### src/rtl/img_writer_if.sv
// Byte-wide pixel stream carrying one source frame into img_writer.
// The master drives pixels; the slave (img_writer) returns s_tready.
interface img_writer_if;
  logic [7:0] s_tdata;
  logic       s_tvalid;
  logic       s_tready;
  logic       s_tlast;

  modport master (output s_tdata, output s_tvalid, output s_tlast, input s_tready);
  modport slave  (input s_tdata, input s_tvalid, input s_tlast, output s_tready);
endinterface

### src/rtl/img_writer.sv
// Writes one frame into the four-bank pixel RAM, interleaved by row/column
// parity, and counts rows that have fully landed in the RAM.
module img_writer #(
  parameter int RAM_AW = 17
) (
  input  logic              clk,
  input  logic              rst,
  input  logic              start,
  input  logic [31:0]       img0x,
  input  logic [31:0]       img0y,
  img_writer_if.slave       pix,
  output logic              wea1,
  output logic              wea2,
  output logic              wea3,
  output logic              wea4,
  output logic              ena1,
  output logic              ena2,
  output logic              ena3,
  output logic              ena4,
  output logic [RAM_AW-1:0] AA1,
  output logic [RAM_AW-1:0] AA2,
  output logic [RAM_AW-1:0] AA3,
  output logic [RAM_AW-1:0] AA4,
  output logic [7:0]        DA1,
  output logic [7:0]        DA2,
  output logic [7:0]        DA3,
  output logic [7:0]        DA4,
  output logic [31:0]       row_signal,
  output logic              busy,
  output logic              done,
  output logic              err_tlast
);

  typedef enum logic [1:0] {
    S_IDLE = 2'd0,
    S_RUN  = 2'd1,
    S_DONE = 2'd2
  } state_t;

  state_t state, state_nx;

  logic [15:0]       w_q, h_q;
  logic [15:0]       col, row;
  logic [RAM_AW-1:0] base, half_w_q;

  // Write stage: one-hot bank strobe plus shared address/data.
  logic [3:0]        wr_stb;
  logic [RAM_AW-1:0] wr_addr;
  logic [7:0]        wr_data;
  logic              row_inc;

  logic              accept, last_col, last_row, size_ok, launch;
  logic [16:0]       w_plus1;
  logic [RAM_AW-1:0] half_w_nx, pix_addr;
  logic              unused_hi;

  assign unused_hi = ^{img0x[31:16], img0y[31:16]};

  assign size_ok   = (img0x[15:0] != 16'd0) && (img0y[15:0] != 16'd0);
  assign launch    = start && (state != S_RUN);
  assign accept    = (state == S_RUN) && pix.s_tvalid;
  assign last_col  = (col == w_q - 16'd1);
  assign last_row  = (row == h_q - 16'd1);
  assign w_plus1   = {1'b0, img0x[15:0]} + 17'd1;
  assign half_w_nx = RAM_AW'(w_plus1[16:1]);
  // Two image rows share one bank row, so base only moves after odd rows.
  assign pix_addr  = base + RAM_AW'(col[15:1]);

  always_comb begin
    // NOTE: every comb output gets a default first so no path can infer a latch.
    state_nx     = state;
    pix.s_tready = 1'b0;
    busy         = 1'b0;
    done         = 1'b0;
    case (state)
      S_IDLE, S_DONE: begin
        done = (state == S_DONE);
        if (start) state_nx = size_ok ? S_RUN : S_DONE;
      end
      S_RUN: begin
        pix.s_tready = 1'b1;
        busy         = 1'b1;
        if (accept && last_col && last_row) state_nx = S_DONE;
      end
      default: state_nx = S_IDLE;
    endcase
  end

  always_ff @(posedge clk or negedge rst) begin
    if (!rst) begin
      state      <= S_IDLE;
      w_q        <= '0;
      h_q        <= '0;
      half_w_q   <= '0;
      col        <= '0;
      row        <= '0;
      base       <= '0;
      wr_stb     <= '0;
      wr_addr    <= '0;
      wr_data    <= '0;
      row_inc    <= 1'b0;
      row_signal <= '0;
      err_tlast  <= 1'b0;
    end else begin
      state <= state_nx;
      // NOTE: sequential state uses non-blocking assignments; the strobe
      // defaults low each cycle so it is exactly one cycle wide.
      wr_stb  <= '0;
      row_inc <= 1'b0;

      if (accept) begin
        wr_stb  <= 4'b0001 << {row[0], col[0]};
        wr_addr <= pix_addr;
        wr_data <= pix.s_tdata;
        row_inc <= last_col;
        if (pix.s_tlast != last_col) err_tlast <= 1'b1;
        // Framing follows the counters only; s_tlast is just checked.
        if (last_col) begin
          col <= '0;
          row <= row + 16'd1;
          if (row[0]) base <= base + half_w_q;
        end else begin
          col <= col + 16'd1;
        end
      end

      if (row_inc) row_signal <= row_signal + 32'd1;

      // A new frame wins over a row count still in flight from the old one.
      if (launch) begin
        row_signal <= '0;
        err_tlast  <= 1'b0;
        if (size_ok) begin
          w_q      <= img0x[15:0];
          h_q      <= img0y[15:0];
          half_w_q <= half_w_nx;
          col      <= '0;
          row      <= '0;
          base     <= '0;
        end
      end
    end
  end

  assign wea1 = wr_stb[0];
  assign wea2 = wr_stb[1];
  assign wea3 = wr_stb[2];
  assign wea4 = wr_stb[3];
  assign ena1 = wr_stb[0];
  assign ena2 = wr_stb[1];
  assign ena3 = wr_stb[2];
  assign ena4 = wr_stb[3];
  assign AA1  = wr_addr;
  assign AA2  = wr_addr;
  assign AA3  = wr_addr;
  assign AA4  = wr_addr;
  assign DA1  = wr_data;
  assign DA2  = wr_data;
  assign DA3  = wr_data;
  assign DA4  = wr_data;

  a_stb_onehot : assert property (@(posedge clk) disable iff (!rst) $onehot0(wr_stb));
  a_cnt_range  : assert property (@(posedge clk) disable iff (!rst)
                                  (state == S_RUN) |-> (col < w_q && row < h_q));

endmodule

### src/flat_wrapper.sv
// flat-port wrapper written by rule: the top's interface ports become plain ports
module img_writer_flat 
#(
  parameter int RAM_AW = 17
)
  (clk, rst, start, img0x, img0y, wea1, wea2, wea3, wea4, ena1, ena2, ena3, ena4, AA1, AA2, AA3, AA4, DA1, DA2, DA3, DA4, row_signal, busy, done, err_tlast, pix_s_tdata, pix_s_tvalid, pix_s_tlast, pix_s_tready);
  img_writer_if pix_i ();
  input  logic clk;
  input  logic rst;
  input  logic start;
  input  logic [31:0] img0x;
  input  logic [31:0] img0y;
  output logic wea1;
  output logic wea2;
  output logic wea3;
  output logic wea4;
  output logic ena1;
  output logic ena2;
  output logic ena3;
  output logic ena4;
  output logic [RAM_AW-1:0] AA1;
  output logic [RAM_AW-1:0] AA2;
  output logic [RAM_AW-1:0] AA3;
  output logic [RAM_AW-1:0] AA4;
  output logic [7:0] DA1;
  output logic [7:0] DA2;
  output logic [7:0] DA3;
  output logic [7:0] DA4;
  output logic [31:0] row_signal;
  output logic busy;
  output logic done;
  output logic err_tlast;
  input wire logic [$bits(pix_i.s_tdata)-1:0] pix_s_tdata;
  input wire logic [$bits(pix_i.s_tvalid)-1:0] pix_s_tvalid;
  input wire logic [$bits(pix_i.s_tlast)-1:0] pix_s_tlast;
  output wire logic [$bits(pix_i.s_tready)-1:0] pix_s_tready;
  assign pix_i.s_tdata = pix_s_tdata;
  assign pix_i.s_tvalid = pix_s_tvalid;
  assign pix_i.s_tlast = pix_s_tlast;
  assign pix_s_tready = pix_i.s_tready;
  img_writer #(.RAM_AW(RAM_AW)) u_core (.clk(clk), .rst(rst), .start(start), .img0x(img0x), .img0y(img0y), .pix(pix_i), .wea1(wea1), .wea2(wea2), .wea3(wea3), .wea4(wea4), .ena1(ena1), .ena2(ena2), .ena3(ena3), .ena4(ena4), .AA1(AA1), .AA2(AA2), .AA3(AA3), .AA4(AA4), .DA1(DA1), .DA2(DA2), .DA3(DA3), .DA4(DA4), .row_signal(row_signal), .busy(busy), .done(done), .err_tlast(err_tlast));
endmodule
### config.mk
export PLATFORM = asap7
export DESIGN_NAME = img_writer_flat
export DESIGN_NICKNAME = d
export VERILOG_FILES = /design/src/rtl/img_writer_if.sv /design/src/rtl/img_writer.sv /design/src/flat_wrapper.sv
export SDC_FILE = /design/constraint.sdc
export NUM_CORES = 1
export LEC_CHECK = 0
export BUFFER_PORTS_ARGS = -buffer_cell BUFx2_ASAP7_75t_R
export CORE_ASPECT_RATIO = 1.2
export CORE_MARGIN = 1
export CORE_UTILIZATION = 63
export CORNER = TC
export DETAILED_ROUTE_END_ITERATION = 8
export PLACE_DENSITY = 0.89
export SLEW_MARGIN = 20
export SYNTH_ARGS = -nofsm -noshare
export SYNTH_HDL_FRONTEND = slang
export SYNTH_SLANG_ARGS = --single-unit
### constraint.sdc
# times in ps, capacitances in fF
create_clock -name clk -period 1410 [get_ports clk]
set_clock_uncertainty 10 [all_clocks]
set_input_delay 282 -clock clk [delete_from_list [all_inputs] [get_ports clk]]
set_output_delay 282 -clock clk [all_outputs]
set_load 3 [all_outputs]
==> results of run 1 <==
==> flip-flops by register name, summed over array words and instances (netlist names) <==
| signal | cells |
|---|---|
| u_core.row_signal | 32 |
| u_core.err_tlast | 1 |
| u_core.w_q | 16 |
| u_core.AA1 | 17 |
| u_core.base | 17 |
| u_core.row | 16 |
| u_core.h_q | 16 |
| u_core.wr_stb | 4 |
| u_core.col | 16 |
| u_core.DA1 | 8 |
| u_core.row_inc | 1 |
| u_core.state | 2 |
| u_core.half_w_q | 16 |
==> power groups by stage <==
| stage | sequential [W] | combinational, W | clock [W] |
|---|---|---|---|
| floorplan | 0.000174 | 0.000274 | 0 |
| global placement | 0.000193 | 0.000282 | 0 |
| detailed placement | 0.000194 | 0.000286 | 0 |
| CTS | 0.000191 | 0.000287 | 0.000122 |
| global route | 0.000194 | 0.000300 | 0.000125 |
| finish | 0.000192 | 0.000287 | 0.000120 |
==> how the worst min path moves through the flow <==
| stage | from | to | depth (start not counted) |
|---|---|---|---|
| 3_5_place_dp | u_core.AA1[0]$_DFFE_PN0P_ | u_core.AA1[0]$_DFFE_PN0P_ | 1 |
| 2_1_floorplan | u_core.AA1[0]$_DFFE_PN0P_ | u_core.AA1[0]$_DFFE_PN0P_ | 1 |
| 3_3_place_gp | u_core.AA1[0]$_DFFE_PN0P_ | u_core.AA1[0]$_DFFE_PN0P_ | 1 |
| 4_1_cts | u_core.AA1[0]$_DFFE_PN0P_ | u_core.AA1[0]$_DFFE_PN0P_ | 1 |
| 6_report | u_core.AA1[0]$_DFFE_PN0P_ | u_core.AA1[0]$_DFFE_PN0P_ | 1 |
| 5_1_grt | u_core.AA1[0]$_DFFE_PN0P_ | u_core.AA1[0]$_DFFE_PN0P_ | 1 |
==> through the flow <==
| step | total power [W] | util [%] | instance area (um2) | hold slack (ps) |
|---|---|---|---|---|
| final | 0.000599 | 71.6 | 191 | 48.5 |
| after global routing | 0.000619 | 71.6 | 191 | 51.4 |
| after CTS | 0.000600 | 71.4 | 190 | 49.3 |
| after detailed placement | 0.000480 | 69.1 | 184 | 49.8 |
| after global placement | 0.000475 | 69.1 | 184 | 49.6 |
| after floorplan | 0.000447 | - | 178 | 46.0 |
==> per-layer routing <==
| layer | vias to the layer above | wire [um] | GRT usage [%] |
|---|---|---|---|
| M1 | 4547 | - | - |
| M2 | 6563 | 1110 | 27.0 |
| M3 | 858 | 1670 | 23.9 |
| M4 | 94 | 389 | 2.88 |
| M5 | 0 | 73 | 2.43 |
| M6 | 0 | 0 | 0 |
| M7 | - | 0 | 0 |
==> critical path, cell delays in order <==
cell and delay [ps]:
BUFx2 23, OR4x1 38, OR5x1 48, OA33x2 71
NAND2x1 53, BUFx3 78, AND2x2 46, OAI21x1 12
NAND2x1 18
==> cells by family (layout without fill, tap and decap cells) <==
kind of cell             Yosys count  in the layout  share of synthesized area (%)
AO/OA/AOI/OAI                    269            269                           18.0
flip-flops                       162            162                           36.0
buffers and inverters            274            348                           9.83
adder cells (fa/ha/maj)           23             23                           1.90
other                              1            162                         0.0256
AND/OR/NAND/NOR                  444            444                           24.0
XOR/XNOR                         109            109                           10.2
==> Yosys cell counts (21+ instances only) <==
cell and number:
OA211x2 30, NOR2x1 42, OR2x2 37, OA21x2 48, AND3x1 94, XOR2x2 44, AO21x1 90, BUFx2 148
NAND2x1 70, OR3x1 63, AOI21x1 21, INVx1 122, AND2x2 69, XNOR2x2 65, OAI21x1 29, OR4x1 28
DFFASRHQNx1 162
==> area by class of cell <==
| cell class | count | area (um2) |
|---|---|---|
| multi-input combinational | 845 | 92.4 |
| fill | 1303 | 75.7 |
| sequential | 162 | 61.4 |
| timing repair buffer | 194 | 14.7 |
| tie | 162 | 7.09 |
| inverter | 122 | 5.34 |
| tap | 132 | 3.85 |
| clock buffer | 19 | 3.75 |
| clock inverter | 13 | 2.38 |
==> out/results.tsv, run 1 <==
stage	metric	value	unit
placed_design	routabilityCongestion	0.568	
placed_design	placedCellCount	1616	
critical_path	timing.rr.end	u_core.row[7]$_DFF_PN0_	
timing	min_period	640	ps
timing	fin_crit_sh	45.4	%
final_layout	drive_above_1_share	36.9	%
critical_path	r2r_cells	9	
critical_path	cp-startpoint	img0x[9]	
die	initial_core_util	64.0	%
final_layout	stdcell_count	1649	
power	sw_frac_of_total	42.7	%
clock_tree	holdBufCountCts	0	
routing	postRouteAntennaNets	0	
timing	setup_violations	0	
die	die_w	17.0	um
clock_tree	clk_pin_slew_worst_paths	17	ps
power	internal-power	0.000343	W
routing	vias	12062	
clock_tree	clk_latency	87	ps
power	combPwrFrac	47.9	%
yosys	syn_area	171	um2
worst_hold_path	hp-class	flip-flop to flip-flop	
timing	tns	0	ps
routing	wl_per_cell	1.97	um
yosys	yosys-top-cells-area	DFFASRHQNx1 (36%), BUFx2 (6.3%), XNOR2x2 (6.1%), AND3x1 (4.8%), AO21x1 (4.6%)	
final_layout	layout_common_cells	BUFx2 (187), DFFASRHQNx1 (162), TIEHIx1 (162), INVx1 (122), AND3x1 (94)	
power	p_leak	148	nW
global_route	grt_pass1_vias	11062	
routing	totalWireLength	3.24	mm
die	ios	221	
timing	max_freq	1560	MHz
die	die_h	20.0	um
clock_tree	htreeDepth	4	
power	seqPwrFrac	32.0	%
timing	slew_viol_final	0	
timing	hold_viol	0	
critical_path	worstPathMaxFanout	62	
clock_tree	clockRootBuffer	BUFx4	
clock_tree	postCtsSetupBuffers	0	
placed_design	dpl.hpwl	2.42	mm
critical_path	end_kind	flip-flop	
flow_run	drv_cap	0	
yosys	avgSynthCellArea	0.133	um2
global_route	grt_pass1_wl	5.23	mm
final_layout	syn2layout_area_growth	11.9	%
power	vdd_drop_max	1410	uV
placed_design	dp_slack	689	ps
die	core	267	um2
routing	vias_per_cell	7.31	
routing	drtIter0Drc	392	
die	rows	66	
critical_path	required	1462	ps
final_layout	fin_nets	1584	
routing	drc	0	
clock_tree	cts_buffer_depth	2	
yosys	synth_top_area_share	36.0	%
timing	rsz0062_at_grt	false	
timing	relSlewSlack	31.8	%
critical_path	critPathKind	primary input to flip-flop	
power	net-switching-power	0.000256	W
yosys	synthCells	1282	
yosys	synth_seq_cells	162	
power	p_per_area	3140	nW/um2
routing	dr.pass1.iters	4	
clock_tree	cts_resized	0	
yosys	synth_area_leader_cell	DFFASRHQNx1	
clock_tree	cts_sinks	162	
yosys	ys_warn_count	1	
critical_path	reg2reg_slack	801	ps
clock_tree	numCtsBuffers	17	
global_route	track_usage	11.5	%
timing	layout_setup_ws	770	ps
global_route	grt_max_degree	84	
clock_tree	cts_tree	built	
final_layout	diodes	0	
critical_path	cp-start-kind	primary input	
critical_path	r2r_start	u_core.w_q[1]$_DFFE_PN0P_	
critical_path	critPathCapture	u_core.row[9]$_DFF_PN0_	
timing	worst_pin_slew	218	ps
yosys	ys.flop_type	DFFASRHQNx1	
power	power_frac_clock	20.1	%
yosys	seq_area_frac_synth	36.0	%
yosys	yosys.cell_types.count	45	
final_layout	final_common_cell	BUFx2	
run_status	outcome	completed	
placed_design	io_buffers	188	
critical_path	cp_data_arrival_time	692	ps
global_route	grt-ovfl-total	0	
yosys	async_flop_share	100	%
die	die_area	341	um2
No activity file was read; power rests on OpenSTA's default activity.
==> inputs of run 2 (changes only) <==
- CORE_UTILIZATION: 63 -> 58
- PLACE_DENSITY: 0.89 -> 0.83
- clock period: 1410 -> 650 ps (I/O delays scaled with it)
==> run 2 against run 1 <==
Cell count up 1.2%. Critical path type is now flip-flop to flip-flop. Cell area up 0.84%. Total power increased by 120%. Worst hold slack got worse by 8.6 ps. Sequential power up 120%. Register-to-register slack lost 730 ps. Highest routed layer unchanged. Via count decreased by 1.1%. Die area rose by 7.7%.
==> out/results.tsv, run 2 (synthesis gave the netlist of run 1 again) <==
stage	metric	value	unit	change
final_layout	layout_common_cells	BUFx2 (188), DFFASRHQNx1 (162), TIEHIx1 (162), INVx1 (122), AND3x1 (94)		was BUFx2 (187), DFFASRHQNx1 (162), TIEHIx1 (162), INVx1 (122), AND3x1 (94)
die	die_w	17.7	um	was 17.0 um
routing	dr.pass1.iters	4		unchanged
critical_path	required	707	ps	was 1462 ps
critical_path	cp-start-kind	flip-flop		was primary input
final_layout	design_area	192	um2	was 191 um2
routing	postRouteAntennaNets	0		unchanged
final_layout	finish.utilization	66.2	%	was 71.6%
die	die_area	367	um2	was 341 um2
die	initial_core_util	58.7	%	was 64.0%
final_layout	diodes	0		unchanged
clock_tree	cts_sinks	162		unchanged
routing	vias_per_cell	7.15		was 7.31
die	core	291	um2	was 267 um2
routing	vias	11931		was 12.1k
placed_design	dp_slack	84.2	ps	was 689 ps
flow_run	drv_cap	0		unchanged
final_layout	fill_cells	1471		was 1,303
timing	hold_viol	0		unchanged
placed_design	placedCellCount	1634		was 1,616
global_route	grt-ovfl-total	0		unchanged
placed_design	io_buffers	188		unchanged
timing	layout_setup_ws	74.5	ps	was 770 ps
global_route	grt_pass1_vias	10670		was 11.1k
critical_path	end_kind	flip-flop		unchanged
clock_tree	postCtsSetupBuffers	0		unchanged
final_layout	fin_nets	1597		was 1,584
timing	min_period	576	ps	
timing	tns	0	ps	unchanged
critical_path	cpPeakStageDelay	89	ps	was 78 ps
placed_design	dpl-instance-area	186	um2	was 184 um2
clock_tree	cts_resized	0		unchanged
global_route	track_usage	10.5	%	was 11.5%
timing	worst_pin_slew	225	ps	was 218 ps
clock_tree	cts_buffer_depth	2		unchanged
global_route	grt_pass1_wl	5.09	mm	was 5.23 mm
run_status	outcome	completed		unchanged
clock_tree	holdBufCountCts	0		unchanged
power	p_leak	151	nW	was 148 nW
final_layout	final_common_cell	BUFx2		unchanged
routing	drtIter0Drc	252		was 392
clock_tree	clockRootBuffer	BUFx4		unchanged
routing	totalWireLength	3.21	mm	was 3.24 mm
timing	max_freq	1740	MHz	
critical_path	worst_path_max_delay_cell	DFFASRHQNx1		was BUFx3
routing	wl_per_cell	1.92	um	was 1.97 um
critical_path	crit_family	simple AND/OR/NAND/NOR gates		unchanged
clock_tree	numCtsBuffers	17		unchanged
timing	slew_viol_final	0		unchanged
final_layout	largest_register	u_core.row_signal		unchanged
placed_design	dpl.hpwl	2.45	mm	was 2.42 mm
routing	drc	0		unchanged
global_route	grt_max_degree	97		was 84
critical_path	cp_common_cell	OR5x1		was NAND2x1
final_layout	largest_reg_flops	32		unchanged
final_layout	stdcell_count	1668		was 1,649
critical_path	crit_chain	AND5x2 -> AND4x1 -> XNOR2x2 -> OR5x1 -> OR5x1 -> OR4x2 -> OR4x1 -> BUFx3 -> XOR2x2 -> AND2x2		was BUFx2 -> OR4x1 -> OR5x1 -> OA33x2 -> NAND2x1 -> BUFx3 -> AND2x2 -> OAI21x1 -> NAND2x1
timing	rsz0062_at_grt	false		unchanged
critical_path	critPathKind	flip-flop to flip-flop		was primary input to flip-flop
die	die_h	20.8	um	was 20.0 um
die	rows	69		was 66
power	p_per_area	6820	nW/um2	was 3140 nW/um2
timing	relSlewSlack	29.7	%	was 31.8%
clock_tree	cts_tree	built		unchanged
timing	fin_crit_sh	88.5	%	
critical_path	worstPathMaxFanout	18		was 62
clock_tree	htreeDepth	4		unchanged
placed_design	routabilityCongestion	0.568		about the same
clock_tree	clk_latency	86	ps	was 87 ps
critical_path	path_buf_inv	1		was 2
final_layout	syn2layout_area_growth	12.8	%	was 11.9%
timing	setup_violations	0		unchanged
clock_tree	clk_pin_slew_worst_paths	17	ps	about the same
die	ios	221		unchanged
final_layout	drive_above_1_share	37.5	%	was 36.9%
power	vdd_drop_max	3320	uV	was 1410 uV
worst_hold_path	hp-class	primary input to async pin		was flip-flop to flip-flop
critical_path	cp_data_arrival_time	633	ps	was 692 ps
-- run 2: cell count changes in the layout (fill, tap and decap cells not counted), sizes merged --
cell,change
CKINVDC,-2
INV,-2
BUF,+17
-- run 2: power by group --
| group | total (W) | internal (W) | switching [W] |
|---|---|---|---|
| logic | 0.000624 | 0.000300 | 0.000325 |
| clock network | 0.000272 | 0.000149 | 0.000122 |
| registers | 0.000416 | 0.000316 | 0.0000997 |
| total | 0.00131 | 0.000765 | 0.000547 |
-- run 2: layout make-up --
type / count / area [um2] / share of cell area [%]
tie cells: 162 / 7.09 / 3.68
repair buffers: 207 / 16.2 / 8.39
multi-input cells: 845 / 92.4 / 48.0
well taps: 138 / 4.02 / 2.09
clock inverters: 9 / 1.63 / 0.849
clock buffers: 23 / 4.43 / 2.30
flip-flops and latches: 162 / 61.4 / 31.9
inverters: 122 / 5.34 / 2.77
-- run 2: metal layers --
layer	routed length (um)	GRT usage [%]	vias to the layer above
M1	-	-	4572
M2	1100	24.1	6485
M3	1620	21.7	768
M4	393	2.82	106
M5	95	2.58	0
M6	0	0	0
M7	0	0	-
-- run 2: path summary, 6_finish.rpt --
kind                       cells after the start                 startpoint  slack [ps]                          endpoint
setup / recovery                              10  u_core.w_q[1]$_DFFE_PN0P_          74           u_core.row[7]$_DFF_PN0_
hold / removal                                 1                        rst          40    u_core.half_w_q[9]$_DFFE_PN0P_
setup reg to reg                              10  u_core.w_q[1]$_DFFE_PN0P_          74           u_core.row[7]$_DFF_PN0_
hold reg to reg                                1  u_core.AA1[0]$_DFFE_PN0P_          51         u_core.AA1[0]$_DFFE_PN0P_
max in group asynchronous                      3                        rst         464  u_core.row_signal[0]$_DFFE_PN0P_
min in group clk                               1  u_core.AA1[0]$_DFFE_PN0P_          51         u_core.AA1[0]$_DFFE_PN0P_
-- run 2: through the flow --
stage                     total power [W]  hold WS (ps)
after floorplan                  0.000970          46.0
after CTS                         0.00131          50.6
after global placement            0.00103          48.7
final                             0.00131          39.9
after global routing              0.00136          33.6
after detailed placement          0.00104          48.5
-- run 2: worst register-to-register path, stage by stage, from the launching register on --
cell and delay [ps]:
DFFASRHQNx1 89, AND5x2 66, AND4x1 43, XNOR2x2 40
OR5x1 38, OR5x1 60, OR4x2 66, OR4x1 45
BUFx3 37, XOR2x2 45, AND2x2 19
==> inputs of run 3 (changes only) <==
- ABC_AREA: default -> 0
- RECOVER_POWER: default -> 50
==> run 3 against run 2 <==
Sequential power about the same. Count of clock-buffer cells in the layout unchanged. Maximum frequency about the same. Global-route usage unchanged. Non-clock buffer count unchanged. Sequential cell count unchanged. Combinational power about the same. Clock power about the same. Register-to-register slack about the same. Critical path type unchanged. Critical endpoint unchanged. Largest cell class unchanged.
==> out/results.tsv, run 3 (synthesis gave the netlist of run 1 again) <==
stage	metric	value	unit	change
clock_tree	holdBufCountCts	0		unchanged
global_route	grt_max_degree	97		unchanged
power	vdd_drop_max	3320	uV	about the same
clock_tree	cts_resized	0		unchanged
final_layout	final_common_cell	BUFx2		unchanged
timing	min_period	576	ps	about the same
clock_tree	htreeDepth	4		unchanged
routing	drc	0		unchanged
timing	max_freq	1740	MHz	about the same
die	rows	69		unchanged
clock_tree	numCtsBuffers	17		unchanged
timing	relSlewSlack	1.51	%	was 29.7%
worst_hold_path	hp-class	primary input to async pin		unchanged
placed_design	io_buffers	188		unchanged
global_route	track_usage	10.5	%	unchanged
placed_design	dpl-instance-area	186	um2	unchanged
power	finalPower	0.00131	W	about the same
clock_tree	clockRootBuffer	BUFx4		unchanged
routing	postRouteAntennaNets	0		unchanged
die	initial_core_util	58.7	%	unchanged
critical_path	cp_data_arrival_time	633	ps	about the same
timing	fin_crit_sh	88.6	%	was 88.5%
die	die_w	17.7	um	unchanged
critical_path	r2r_cells	10		unchanged
critical_path	critPathKind	flip-flop to flip-flop		unchanged
timing	rsz0062_at_grt	false		unchanged
clock_tree	cts_buffer_depth	2		unchanged
critical_path	timing.rr.end	u_core.row[7]$_DFF_PN0_		unchanged
placed_design	dpl.hpwl	2.45	mm	unchanged
global_route	grt-ovfl-total	0		unchanged
routing	totalWireLength	3.22	mm	was 3.21 mm
routing	vias	12067		was 11.9k
final_layout	drive_above_1_share	37.5	%	unchanged
critical_path	r2r_start	u_core.w_q[1]$_DFFE_PN0P_		unchanged
final_layout	fin_nets	1597		unchanged
final_layout	stdcell_count	1668		unchanged
global_route	grt_pass1_vias	10670		unchanged
run_status	outcome	completed		unchanged
clock_tree	clk_latency	87	ps	was 86 ps
clock_tree	postCtsSetupBuffers	0		unchanged
clock_tree	cts_sinks	162		unchanged
routing	drtIter0Drc	277		was 252
timing	worst_pin_slew	315	ps	was 225 ps
critical_path	reg2reg_slack	74	ps	about the same
final_layout	syn2layout_area_growth	12.4	%	was 12.8%
final_layout	design_area	192	um2	about the same
routing	vias_per_cell	7.23		was 7.15
clock_tree	clk_pin_slew_worst_paths	17	ps	about the same
routing	dr.pass1.iters	4		unchanged
global_route	grt_pass1_wl	5.09	mm	unchanged
clock_tree	cts_tree	built		unchanged
final_layout	finish.utilization	65.9	%	was 66.2%
final_layout	largest_register	u_core.row_signal		unchanged
timing	tns	0	ps	unchanged
placed_design	placedCellCount	1634		unchanged
die	die_h	20.8	um	unchanged
power	p_leak	150	nW	was 151 nW
critical_path	cp-start-kind	flip-flop		unchanged
final_layout	layout_common_cells	BUFx2 (193), DFFASRHQNx1 (162), TIEHIx1 (162), INVx1 (122), AND3x1 (94)		was BUFx2 (188), DFFASRHQNx1 (162), TIEHIx1 (162), INVx1 (122), AND3x1 (94)
die	core	291	um2	unchanged
timing	setup_violations	0		unchanged
critical_path	worstPathMaxFanout	18		unchanged
placed_design	routabilityCongestion	0.568		unchanged
final_layout	largest_reg_flops	32		unchanged
final_layout	diodes	0		unchanged
flow_run	drv_cap	0		unchanged
die	ios	221		unchanged
timing	slew_viol_final	0		unchanged
critical_path	end_kind	flip-flop		unchanged
power	p_per_area	6840	nW/um2	was 6820 nW/um2
die	die_area	367	um2	unchanged
timing	hold_viol	0		unchanged
critical_path	required	708	ps	was 707 ps
routing	wl_per_cell	1.93	um	was 1.92 um
## run 3: cell types whose count changed in the layout (fill, tap and decap cells not counted)
cell / change
BUFx10: -1
BUFx3: -1
BUFx16f: -1
BUFx24: -1
BUFx4: -1
BUFx2: +5
## run 3: how the worst max path moves through the flow
stage / start / endpoint
2_1_floorplan: u_core.w_q[2]$_DFFE_PN0P_ / u_core.row[13]$_DFF_PN0_
3_3_place_gp: u_core.w_q[1]$_DFFE_PN0P_ / u_core.row[9]$_DFF_PN0_
3_5_place_dp: u_core.w_q[1]$_DFFE_PN0P_ / u_core.row[9]$_DFF_PN0_
4_1_cts: u_core.w_q[1]$_DFFE_PN0P_ / u_core.row[7]$_DFF_PN0_
5_1_grt: u_core.w_q[1]$_DFFE_PN0P_ / u_core.row[7]$_DFF_PN0_
6_report: u_core.w_q[1]$_DFFE_PN0P_ / u_core.row[7]$_DFF_PN0_
## run 3: cell type report
| type | instances | area [um2] |
|---|---|---|
| inverter | 122 | 5.34 |
| clock buffer | 23 | 4.43 |
| tap | 138 | 4.02 |
| tie | 162 | 7.09 |
| multi-input combinational | 845 | 92.4 |
| timing repair buffer | 207 | 15.4 |
| clock inverter | 9 | 1.63 |
| sequential | 162 | 61.4 |
| fill | 1477 | 99.1 |
## run 3: per-stage QoR
| stage | hold WS (ps) | setup slack (ps) |
|---|---|---|
| finish | 44.0 | 74.4 |
| global route | 39.5 | 67.9 |
| CTS | 50.6 | 78.0 |
| detailed placement | 48.5 | 84.2 |
| global placement | 48.7 | 88.7 |
| floorplan | 46.0 | 122 |
## run 3: report_power, final
part           leakage [nW]  internal (W)  switching (W)
Clock                  7.84      0.000149       0.000123
Combinational           117      0.000298       0.000325
Sequential             25.2      0.000316      0.0000999
## run 3: per-layer routing
| metal | wire length, um | global-route usage (%) | part of all wire [%] | up-vias |
|---|---|---|---|---|
| M3 | 1630 | 21.7 | 51 | 810 |
| M2 | 1100 | 24.1 | 34 | 6574 |
| M5 | 96 | 2.58 | 3.0 | 0 |
| M7 | 0 | 0 | 0 | - |
| M4 | 396 | 2.82 | 12 | 111 |
| M1 | - | - | - | 4572 |
| M6 | 0 | 0 | 0 | 0 |
## run 3: critical path, stage by stage, from the launching register on
cell and delay [ps]:
DFFASRHQNx1 88, AND5x2 65, AND4x1 41, XNOR2x2 40, OR5x1 38, OR5x1 60, OR4x2 65, OR4x1 43
BUFx3 37, XOR2x2 43, AND2x2 19
